**config.mk**
```make
export PLATFORM = ihp-sg13g2
export DESIGN_NAME = bus_source_arbiter
export DESIGN_NICKNAME = d
export VERILOG_FILES = /design/src/rtl/cpu8080_pkg.sv /design/src/rtl/rr_priority_picker.sv /design/src/rtl/bus_source_arbiter.sv
export SDC_FILE = /design/constraint.sdc
export NUM_CORES = 1
export LEC_CHECK = 0
export BUFFER_PORTS_ARGS = -buffer_cell sg13g2_buf_4
export CAP_MARGIN = 20
export CORE_UTILIZATION = 58
export CTS_CLUSTER_SIZE = 8
export DETAILED_ROUTE_END_ITERATION = 7
export PLACE_DENSITY = 0.82
export SLEW_MARGIN = 20
export SYNTH_ARGS = -nofsm -noshare
export SYNTH_HDL_FRONTEND = slang
export SYNTH_HIERARCHICAL = 1
export SYNTH_SLANG_ARGS = --single-unit
```
**constraint.sdc**
```tcl
create_clock -name clk -period 6.5 [get_ports clk]
set_clock_uncertainty 0.05 [all_clocks]
set_input_delay 0.65 -clock clk [delete_from_list [all_inputs] [get_ports clk]]
set_output_delay 0.65 -clock clk [all_outputs]
set_load 0.005 [all_outputs]
```
**src/rtl/cpu8080_pkg.sv**
```systemverilog
// cpu8080_pkg: shared types and constants for the 8080 internal data-bus arbitration.
package cpu8080_pkg;
  typedef enum logic [1:0] {IDLE, GRANT, HOLD} arb_state_t;
  localparam int NUM_BUS_SOURCES = 9;
  localparam logic [3:0] OWNER_NONE = 4'hF;
  localparam logic [3:0] SRC_ALU     = 4'd0;
  localparam logic [3:0] SRC_ACC     = 4'd1;
  localparam logic [3:0] SRC_TMP     = 4'd2;
  localparam logic [3:0] SRC_REG_HI  = 4'd3;
  localparam logic [3:0] SRC_REG_LO  = 4'd4;
  localparam logic [3:0] SRC_FLAGS   = 4'd5;
  localparam logic [3:0] SRC_DATA_IN = 4'd6;
  localparam logic [3:0] SRC_ADDR_HI = 4'd7;
  localparam logic [3:0] SRC_ADDR_LO = 4'd8;
  function automatic logic [3:0] next_ptr(input logic [3:0] idx, input int n);
    return (int'(idx) == n - 1) ? 4'd0 : idx + 4'd1;
  endfunction
endpackage

```
**src/rtl/rr_priority_picker.sv**
```systemverilog
// rr_priority_picker: combinational round-robin pick of the first set request at or after ptr.
module rr_priority_picker #(
  parameter int N = 9,
  parameter int IW = 4
) (
  input  logic [N-1:0]  req,
  input  logic [IW-1:0] ptr,
  input  logic [N-1:0]  exclude,
  output logic [N-1:0]  win,
  output logic [IW-1:0] idx,
  output logic          any_valid
);
  logic [N-1:0] m;
  logic found;
  assign m = req & ~exclude;
  assign any_valid = |m;
  always_comb begin
    win = '0;
    idx = '0;
    found = 1'b0;
    for (int k = 0; k < N; k++) begin
      if (!found && m[(int'(ptr) + k) % N]) begin
        found = 1'b1;
        win[(int'(ptr) + k) % N] = 1'b1;
        idx = IW'((int'(ptr) + k) % N);
      end
    end
  end
endmodule

```
**src/rtl/bus_source_arbiter.sv**
```systemverilog
// bus_source_arbiter: round-robin owner of the internal data-bus mux with bounded locked holds.
module bus_source_arbiter
  import cpu8080_pkg::*;
#(
  parameter int NUM_SOURCES = NUM_BUS_SOURCES,
  parameter int HOLD_MAX = 4,
  parameter int CNT_W = 3
) (
  input  logic                   clk,
  input  logic                   reset,
  input  logic [NUM_SOURCES-1:0] req,
  input  logic                   lock,
  output logic [NUM_SOURCES-1:0] grant,
  output logic [3:0]             owner,
  output logic                   bus_busy,
  output logic                   hold_timeout
);
  arb_state_t state, state_n;
  logic [NUM_SOURCES-1:0] grant_n, win, excl;
  logic [3:0] owner_n, win_idx, rr_ptr, ptr_n;
  logic [CNT_W-1:0] hold_cnt, cnt_n;
  logic any, locked, at_max, hold_go, timeout_n;
  assign locked = lock && |(req & grant);
  assign at_max = hold_cnt >= CNT_W'(HOLD_MAX);
  // a hold that ran out must hand the bus to someone else this cycle
  assign excl = (state == HOLD && locked && at_max) ? grant : '0;
  assign hold_go = locked && ((state == GRANT && HOLD_MAX != 0) || (state == HOLD && !at_max));
  rr_priority_picker #(.N(NUM_SOURCES), .IW(4)) u_pick (
    .req(req),
    .ptr(rr_ptr),
    .exclude(excl),
    .win(win),
    .idx(win_idx),
    .any_valid(any)
  );
  always_comb begin
    state_n = state;
    grant_n = grant;
    owner_n = owner;
    ptr_n = rr_ptr;
    cnt_n = hold_cnt;
    timeout_n = 1'b0;
    if (hold_go) begin
      state_n = HOLD;
      cnt_n = (state == GRANT) ? CNT_W'(1) : hold_cnt + 1'b1;
    end else begin
      state_n = any ? GRANT : IDLE;
      grant_n = win;
      owner_n = any ? win_idx : OWNER_NONE;
      ptr_n = any ? next_ptr(win_idx, NUM_SOURCES) : rr_ptr;
      cnt_n = '0;
      timeout_n = |excl;
    end
  end
  always_ff @(posedge clk) begin
    if (reset) begin
      state <= IDLE;
      grant <= '0;
      owner <= OWNER_NONE;
      bus_busy <= 1'b0;
      hold_timeout <= 1'b0;
      rr_ptr <= '0;
      hold_cnt <= '0;
    end else begin
      state <= state_n;
      grant <= grant_n;
      owner <= owner_n;
      bus_busy <= |grant_n;
      hold_timeout <= timeout_n;
      rr_ptr <= ptr_n;
      hold_cnt <= cnt_n;
    end
  end
endmodule
```
==> flow_summary.json, run 1 <==
{
  "status": "completed",
  "cts_num_sinks": 24,
  "finalCritPeriodShare_pct": 63.3,
  "synth_area_leader_cell": "dfrbpq_1",
  "via_per_inst": 7.84,
  "power_density_nw_per_um2": 196,
  "path_cells": "buf_4 > a22oi_1 > and3_2 > a21oi_1 > buf_1 > and2_1 > nand2b_1 > buf_1 > a21o_1 > nand4_1 > and2_1 > nor4_2 > nand3b_1 > nor4_2 > a221oi_1 > nand4_1 > o21ai_1 > nor2b_1 > or4_1 > o21ai_1",
  "cts_buffers": 5,
  "pwr-share-clk_pct": 3.8,
  "synthCells": 711,
  "dr.pass1.iters": 4,
  "diodes": 0,
  "clk_path_buf_depth": 2,
  "dieHeight_um": 151,
  "fmax_mhz": 243,
  "worstSetupPathType": "input port to register",
  "die-area_sq_um": 22900,
  "hold_viol_final": 0,
  "grt_pass1_vias": 5346,
  "synth-seq-cells": 24,
  "min_path_type": "register to register",
  "dp_hpwl_mm": 18.3,
  "ios": 27,
  "clockRootBuffer": "buf_4",
  "drt-metal2-wl_mm": 8.91,
  "ant_nets": 0,
  "p_leak_nw": 341,
  "register_area_sq_um": 1180,
  "coreArea_sq_um": 13100,
  "maxCapViolCount": 0,
  "multi_input_area_sq_um": 5780,
  "synthDistinctLibCells": 39,
  "htreeDepth": 2,
  "grt_usage_pct": 13.2,
  "grt_max_degree": 9,
  "cp-start-kind": "input port",
  "worst_pin_slew_ns": 0.524,
  "wl_mm": 23.0,
  "peakVddDrop_mv": 2.82,
  "max_stage_delay_ns": 0.39,
  "dr.first_iter.drc_count": 747,
  "synthesis.area_sq_um": 7840,
  "synth_seq_area_share_pct": 15.0,
  "r2r_cells": 19,
  "cts_hold_buf": 0,
  "cts_resized": 0,
  "clkLatencyLatePin_ns": 0.20,
  "relSlewSlack_pct": 79.1,
  "arrival_ns": 4.12,
  "cts_tree": "done",
  "wl_metal3_mm": 10.3,
  "vias": 5881,
  "critPathCaptureType": "register",
  "initial_core_util_pct": 59.8,
  "crit_fanout": 8,
  "timing.rr.end": "rr_ptr[3]$_SDFFE_PP0P_",
  "maxSlewViolCount": 0,
  "final_nets": 764,
  "min_period_ns": 4.11,
  "rsz0062_at_grt": "no",
  "finalPower_w": 0.00160,
  "yosysMostFrequentCell": "nand2_1",
  "nFillCells": 747,
  "tap_cells": 0,
  "die-width_um": 151,
  "p_comb_share_pct": 78.3,
  "synth_flop_cell": "dfrbpq_1",
  "endpoint": "rr_ptr[3]$_SDFFE_PP0P_",
  "syn2layout_area_growth_pct": 4.19,
  "wl_metal4_mm": 3.59,
  "synthTopCellsByArea": "dfrbpq_1, o21ai_1, nand2_1, a21oi_1, a221oi_1",
  "switchingPower_w": 0.000883,
  "drt-wirelength-per-cell_um": 30.6,
  "synthTopCellsByCount": "nand2_1, nor2_1, o21ai_1, a21oi_1, buf_1",
  "sw_frac_of_total_pct": 55.0,
  "route.detailed.drc": 0,
  "row_count": 30,
  "clkTransAtPathRegs_ns": 0.05,
  "post-cts-setup-buffer-count": 0,
  "synth_warnings": 4,
  "critPathSlowestCell": "nand3b_1",
  "gp_congestion": 0.585,
  "port_buffers": 26,
  "startpoint": "req[5]",
  "drive_gt1_share_pct": 5.73,
  "cp.required_ns": 6.51,
  "antenna_found_initial": 0,
  "timing.final.setup_violations": 0,
  "grt.overflow.total": 0,
  "p_int_w": 0.000721,
  "finalSetupTns_ns": 0,
  "r2r_slack_ns": 2.63,
  "synth.top_cell.area_share_pct": 15.0,
  "seqPwrFrac_pct": 18.0,
  "min_path_cells": 1,
  "drv_fanout": 0,
  "crit-reg2reg-launch": "grant[4]$_SDFF_PP0_",
  "synth_area_per_cell_sq_um": 11.0,
  "grt_pass1_wl_mm": 35.7
}
==> worst min-delay path by stage <==
| stage | start | end | slack (ns) |
|---|---|---|---|
| 2_1_floorplan | hold_cnt[0]$_SDFF_PP0_ | hold_cnt[0]$_SDFF_PP0_ | 0.22 |
| 3_3_place_gp | hold_cnt[0]$_SDFF_PP0_ | hold_cnt[0]$_SDFF_PP0_ | 0.23 |
| 3_5_place_dp | hold_cnt[0]$_SDFF_PP0_ | hold_cnt[0]$_SDFF_PP0_ | 0.27 |
| 4_1_cts | hold_cnt[0]$_SDFF_PP0_ | hold_cnt[0]$_SDFF_PP0_ | 0.28 |
| 5_1_grt | hold_cnt[0]$_SDFF_PP0_ | hold_cnt[0]$_SDFF_PP0_ | 0.30 |
| 6_report | hold_cnt[0]$_SDFF_PP0_ | hold_cnt[0]$_SDFF_PP0_ | 0.27 |
==> layer usage <==
layer | share of wire, % | global-route usage [%]
Metal5 | 0.92 | 0
Metal4 | 16 | 2.16
Metal3 | 45 | 20.7
Metal2 | 39 | 31.5
==> final cells by class <==
class / instances / area share (%)
Clock buffer: 5 / 0.888
Inverter: 11 / 0.733
Multi-Input combinational cell: 587 / 70.8
Sequential cell: 24 / 14.4
Tie cell: 24 / 2.13
Timing Repair Buffer: 99 / 11.1
==> metrics by stage <==
step	util [%]	hold slack, ns	area (sq um)	std cells	setup slack, ns
after floorplan	-	0.220	8010	734	3.17
after global placement	61.7	0.235	8100	745	2.46
after detailed placement	61.7	0.268	8100	745	2.38
after CTS	62.3	0.280	8170	750	2.58
after global routing	62.3	0.303	8170	750	2.26
final	62.3	0.270	8170	750	2.39
==> logic make-up after synthesis <==
group | synth area share, %
other | 0.0926
muxes | 3.03
DFF | 15.0
and+or+nand+nor | 39.6
buffers and inverters | 11.2
AOI/OAI and AO/OA | 29.4
xor gates and xnor gates | 1.67
==> sequential cells by signal, summed over array words and instances (netlist names) <==
register      count
state             2
hold_cnt          3
owner             4
bus_busy          1
rr_ptr            4
hold_timeout      1
grant             9
==> layout by cell type, fill, tap and decap left out, drive strengths merged, types with 7 or more instances in the layout <==
cell and instances:
nor4 16, dfrbpq 24, nand3b 12, buf 104
a22oi 44, nand2b 30, xnor2 7, nand2 74
nand4 14, nor2 70, and2 24, inv 11
a221oi 34, a21o 18, nor3 34, tiehi 24
mux2 11, or2 8, o21ai 65, nand3 31
nor2b 25, a21oi 56
==> power groups by stage <==
stage                     Sequential (W)  Combinational (W)   Clock, W
after global routing            0.000291            0.00135  0.0000678
after global placement          0.000291            0.00117          0
after floorplan                 0.000277           0.000929          0
final                           0.000288            0.00126  0.0000605
after CTS                       0.000288            0.00120  0.0000616
after detailed placement        0.000291            0.00119          0
==> worst max-delay path, delay by kind of cell <==
family | cells | cell delay (ns)
buffers and inverters | 3 | 0.44
AOI/OAI and AO/OA | 6 | 0.74
and+or+nand+nor | 11 | 2.27
(Power assumes the default switching activity.)
==> run 2: changes to the inputs <==
- clock period: 6.5 -> 3.8 ns (I/O delays scaled with it)
==> flow_summary.json, run 2 (synthesis gave the netlist of run 1 again) <==
{
  "critPathSlowestCell": "nor4_2",
  "startpoint": "grant[4]$_SDFF_PP0_",
  "gp_congestion": 0.610,
  "wl_mm": 23.2,
  "setup_slack_ns": 0.338,
  "crit-reg2reg-launch": "grant[4]$_SDFF_PP0_",
  "ant_nets": 0,
  "cp.depth": 19,
  "top_register": "grant",
  "grt_max_degree": 9,
  "dr.pass1.iters": 5,
  "cp.buffers_inverters": 3,
  "grt_usage_pct": 13.3,
  "antenna_found_initial": 0,
  "coreArea_sq_um": 13100,
  "power_density_nw_per_um2": 335,
  "peakVddDrop_mv": 5.90,
  "crit_path_frequent_cell": "a221oi_1",
  "dr.first_iter.drc_count": 942,
  "fmax_mhz": 289,
  "path_cells": "a22oi_1 > and2_1 > a21oi_1 > buf_1 > and2_1 > nand2b_1 > nor2_1 > a221oi_1 > a221oi_1 > nor4_2 > nand3b_1 > buf_4 > nor4_2 > a221oi_1 > nand4_1 > buf_1 > a21oi_1 > or4_1 > o21ai_1",
  "finalCritPeriodShare_pct": 91.1,
  "finalSetupTns_ns": 0,
  "vias": 6073,
  "timing.final.setup_violations": 0,
  "grt_pass1_vias": 5449,
  "nFillCells": 718,
  "rsz0062_at_grt": "no",
  "ios": 27,
  "largest_reg_flops": 9,
  "clk_path_buf_depth": 2,
  "endpoint": "rr_ptr[3]$_SDFFE_PP0P_",
  "p_leak_nw": 340,
  "dp_hpwl_mm": 18.5,
  "min_period_ns": 3.46,
  "clockRootBuffer": "buf_4",
  "cp.required_ns": 3.81,
  "pre_cts_slack_ns": 0.0649,
  "cp-start-kind": "register",
  "diodes": 0,
  "place_inst": 755,
  "row_count": 30,
  "r2r_slack_ns": 0.34,
  "whs_ns": 0.250,
  "pwr-share-clk_pct": 3.7,
  "crit_family": "simple AND/OR/NAND/NOR gates",
  "status": "completed",
  "worst_pin_slew_ns": 0.499,
  "sw_frac_of_total_pct": 54.5,
  "top_regs": "grant (9), owner (4), rr_ptr (4)",
  "die-area_sq_um": 22900,
  "final_nets": 778,
  "drive_gt1_share_pct": 5.89,
  "r2r_cells": 19,
  "clkLatencyLatePin_ns": 0.19,
  "maxSlewViolCount": 0,
  "port_buffers": 26,
  "layout.cells.most_common": "buf_1",
  "cts_resized": 0,
  "drt-wirelength-per-cell_um": 30.4,
  "grt.overflow.total": 0,
  "die-width_um": 151,
  "crit_fanout": 8,
  "initial_core_util_pct": 59.8,
  "min_path_type": "register to register",
  "arrival_ns": 3.47,
  "timing.rr.end": "rr_ptr[3]$_SDFFE_PP0P_",
  "tap_cells": 0,
  "p_int_w": 0.00126,
  "multi_input_area_sq_um": 5780,
  "route.detailed.drc": 0,
  "hold_viol_final": 0,
  "critPathCaptureType": "register",
  "cts_tree": "done",
  "cts_num_sinks": 24,
  "max_stage_delay_ns": 0.30,
  "syn2layout_area_growth_pct": 5.60,
  "htreeDepth": 2,
  "clkTransAtPathRegs_ns": 0.05,
  "layout.cells.non_filler": 764,
  "drv_fanout": 0,
  "worstSetupPathType": "register to register",
  "grt_pass1_wl_mm": 36.3,
  "register_area_sq_um": 1180,
  "cts_buffers": 5,
  "dieHeight_um": 151,
  "via_per_inst": 7.95,
  "seqPwrFrac_pct": 18.1,
  "final_cell_mix": "buf_1, nand2_1, nor2_1",
  "maxCapViolCount": 0,
  "relSlewSlack_pct": 80.1,
  "switchingPower_w": 0.00151,
  "p_comb_share_pct": 78.2
}
-- run 2: power by group through the flow --
stage,combinational (W),clock [W],sequential (W)
floorplan,0.00159,0,0.000474
global placement,0.00200,0,0.000503
detailed placement,0.00205,0,0.000504
CTS,0.00206,0.000104,0.000500
global route,0.00234,0.000114,0.000508
finish,0.00217,0.000103,0.000501
-- run 2: layout make-up --
| type | instances | share of cell area [%] |
|---|---|---|
| clock buffers | 5 | 0.876 |
| inverters | 11 | 0.723 |
| multi-input cells | 587 | 69.8 |
| flip-flops and latches | 24 | 14.2 |
| tie cells | 24 | 2.10 |
| repair buffers | 113 | 12.3 |
-- run 2: metrics by stage --
stage	cell area, sq um	total power, W	util (%)
after floorplan	8010	0.00206	-
after global placement	8170	0.00251	62.3
after detailed placement	8170	0.00256	62.3
after CTS	8240	0.00267	62.8
after global routing	8280	0.00296	63.1
final	8280	0.00277	63.1
-- run 2: how the worst min path moves through the flow --
stage                                       from                     end  slack (ns)  depth (start not counted)
after CTS                 hold_cnt[0]$_SDFF_PP0_  hold_cnt[0]$_SDFF_PP0_        0.26                          1
after global routing                       reset     grant[0]$_SDFF_PP0_        0.28                          2
after detailed placement  hold_cnt[0]$_SDFF_PP0_  hold_cnt[0]$_SDFF_PP0_        0.24                          1
after global placement    hold_cnt[0]$_SDFF_PP0_  hold_cnt[0]$_SDFF_PP0_        0.23                          1
after floorplan           hold_cnt[0]$_SDFF_PP0_  hold_cnt[0]$_SDFF_PP0_        0.22                          1
final                     hold_cnt[0]$_SDFF_PP0_  hold_cnt[0]$_SDFF_PP0_        0.25                          1
-- run 2: layer usage --
layer	vias up	track usage, %	wire length (um)
Metal1	2653	-	-
Metal2	2707	32.1	8710
Metal3	678	21.6	10500
Metal4	35	0.871	3670
Metal5	-	0.107	303
-- run 2: what timing repair did --
item,4_1_cts,5_1_grt
setup buffers,0,4
setup endpoints to repair,0,5
endpoints found under the hold margin,0,0
hold buffers,0,0
-- run 2: worst register-to-register path: cells and delay by family, from the launching register on --
family          cells  stage delay, ns
flops               1            0.27
compound gates      7            1.00
simple gates        9            1.60
buf+inv             3            0.40
==> run 3: changes to the inputs <==
- PLACE_DENSITY: 0.82 -> 0.85
- clock period: 3.8 -> 2.8 ns (I/O delays scaled with it)
==> flow_summary.json, run 3 (synthesis gave the netlist of run 1 again) <==
{
  "status": "finished with violations",
  "violations": "setup timing",
  "finalInstanceArea_sq_um": 10300,
  "p_int_w": 0.00235,
  "dr.pass1.iters": 5,
  "grt_pass1_vias": 6343,
  "arrival_ns": 3.21,
  "worstSetupPathType": "register to register",
  "seqPwrFrac_pct": 13.6,
  "path_cells": "a22oi_1 > and2_2 > a21oi_2 > buf_1 > and2_1 > nand2b_2 > nand2_1 > a221oi_1 > a221oi_1 > nor4_2 > nand3b_1 > buf_4 > nor3_2 > buf_2 > nand2_1 > nand3_1 > buf_1 > o21ai_1 > nor2b_2 > or4_1 > o21ai_1",
  "cts_num_sinks": 24,
  "cts_tree": "done",
  "peakVddDrop_mv": 7.75,
  "max_stage_delay_ns": 0.23,
  "top_register": "grant",
  "drive_gt1_share_pct": 16.7,
  "r2r_cells": 21,
  "clkTransAtPathRegs_ns": 0.05,
  "finalCritPeriodShare_pct": 114,
  "largest_reg_flops": 9,
  "ant_nets": 0,
  "power_density_nw_per_um2": 479,
  "via_per_inst": 7.71,
  "p_leak_nw": 253,
  "sw_frac_of_total_pct": 52.3,
  "drv_fanout": 0,
  "route.detailed.drc": 0,
  "cp-start-kind": "register",
  "row_count": 30,
  "worst_pin_slew_ns": 0.561,
  "final_nets": 965,
  "pwr-share-clk_pct": 3.0,
  "initial_core_util_pct": 59.8,
  "setup_slack_ns": -0.405,
  "drt-metal2-wl_mm": 11.8,
  "critPathSlowestCell": "nor4_2",
  "p_comb_share_pct": 83.4,
  "dieHeight_um": 151,
  "maxSlewViolCount": 0,
  "crit_fanout": 5,
  "clk_path_buf_depth": 2,
  "cts_hold_buf": 0,
  "gp_congestion": 0.689,
  "fmax_mhz": 312,
  "die-area_sq_um": 22900,
  "dp_hpwl_mm": 21.2,
  "finalPower_w": 0.00492,
  "final_cell_mix": "buf_1, nand2_1, o21ai_1",
  "cts_buffers": 5,
  "drt-wirelength-per-cell_um": 31.1,
  "critPathCaptureType": "register",
  "wl_metal4_mm": 6.66,
  "relSlewSlack_pct": 77.6,
  "nFillCells": 570,
  "rsz0062_at_grt": "yes",
  "antenna_found_initial": 0,
  "tap_cells": 0,
  "layout.cells.non_filler": 951,
  "clockRootBuffer": "buf_4",
  "vias": 7334,
  "timing.final.setup_violations": 18,
  "cp.required_ns": 2.81,
  "port_buffers": 26,
  "die-width_um": 151,
  "clkLatencyLatePin_ns": 0.20,
  "switchingPower_w": 0.00258,
  "highest_layer": "Metal5",
  "hold_viol_final": 0,
  "min_path_type": "input port to register",
  "grt.overflow.total": 0,
  "ios": 27,
  "coreArea_sq_um": 13100,
  "layout.cells.most_common": "buf_1",
  "htreeDepth": 2,
  "grt_usage_pct": 15.6,
  "min_path_cells": 2,
  "grt_pass1_wl_mm": 42.4,
  "place_inst": 905,
  "diodes": 0,
  "maxCapViolCount": 0,
  "wl_mm": 29.6,
  "grt_max_degree": 9,
  "dr.first_iter.drc_count": 1224,
  "placed_area_sq_um": 9420,
  "wl_metal3_mm": 10.8,
  "min_period_ns": 3.21,
  "top_regs": "grant (9), owner (4), rr_ptr (4)",
  "syn2layout_area_growth_pct": 30.9
}
run 3: changes by cell type in the layout (fill, tap and decap cells not counted), moves of 8 or more:
cell	before	now
buf_1	85	208
a21oi_2	1	9
nor2b_2	2	11
nor3_2	1	9
buf_8	0	13
nor2b_1	23	14
a21oi_1	55	47
buf_2	1	46
nor3_1	33	25
run 3: cell type report:
| class | instances | area (sq um) | area share [%] |
|---|---|---|---|
| Clock buffer | 5 | 72.6 | 0.707 |
| Tie cell | 24 | 174 | 1.70 |
| Inverter | 11 | 59.9 | 0.583 |
| Timing Repair Buffer | 300 | 2740 | 26.7 |
| Multi-Input combinational cell | 587 | 6040 | 58.8 |
| Sequential cell | 24 | 1180 | 11.5 |
run 3: what timing repair did:
item / in CTS / in global routing
pin swaps: 35 / 43
setup buffers: 27 / 23
endpoints found under the setup margin: 16 / 18
gates resized for setup: 30 / 57
run 3: through the flow:
stage	hold slack [ns]	TNS, ns	setup slack [ns]	utilization (%)
floorplan	0.220	0	0.00420	-
global placement	0.235	-2.63	-0.254	71.8
detailed placement	0.267	-4.82	-0.385	71.8
CTS	0.200	-0.742	-0.123	75.1
global route	0.208	-6.26	-0.504	78.3
finish	0.205	-4.43	-0.405	78.3
run 3: worst max-delay path, delay by kind of cell (launching register included):
kind / cells / cell delay (ns)
AO/OA/AOI/OAI: 6 / 0.83
buffers and inverters: 4 / 0.50
flip-flops: 1 / 0.20
AND/OR/NAND/NOR: 11 / 1.47
run 3: path summary, 6_finish.rpt:
kind	startpoint	endpoint	slack [ns]
setup reg to reg	grant[4]$_SDFF_PP0_	rr_ptr[3]$_SDFFE_PP0P_	-0.41
setup / recovery	grant[4]$_SDFF_PP0_	rr_ptr[3]$_SDFFE_PP0P_	-0.41
hold reg to reg	hold_cnt[0]$_SDFF_PP0_	hold_cnt[0]$_SDFF_PP0_	0.28
hold / removal	reset	grant[8]$_SDFF_PP0_	0.21
run 3: power groups by stage:
| stage | Combinational [W] | Sequential, W | Clock, W |
|---|---|---|---|
| finish | 0.00410 | 0.000670 | 0.000148 |
| global route | 0.00432 | 0.000678 | 0.000155 |
| CTS | 0.00363 | 0.000659 | 0.000138 |
| detailed placement | 0.00333 | 0.000664 | 0 |
| global placement | 0.00320 | 0.000660 | 0 |
| floorplan | 0.00216 | 0.000644 | 0 |
run 3: per-layer routing:
layer | vias up | track usage [%]
Metal1 | 3029 | -
Metal2 | 3224 | 40.6
Metal3 | 1001 | 20.9
Metal4 | 80 | 3.90
Metal5 | - | 0.0761
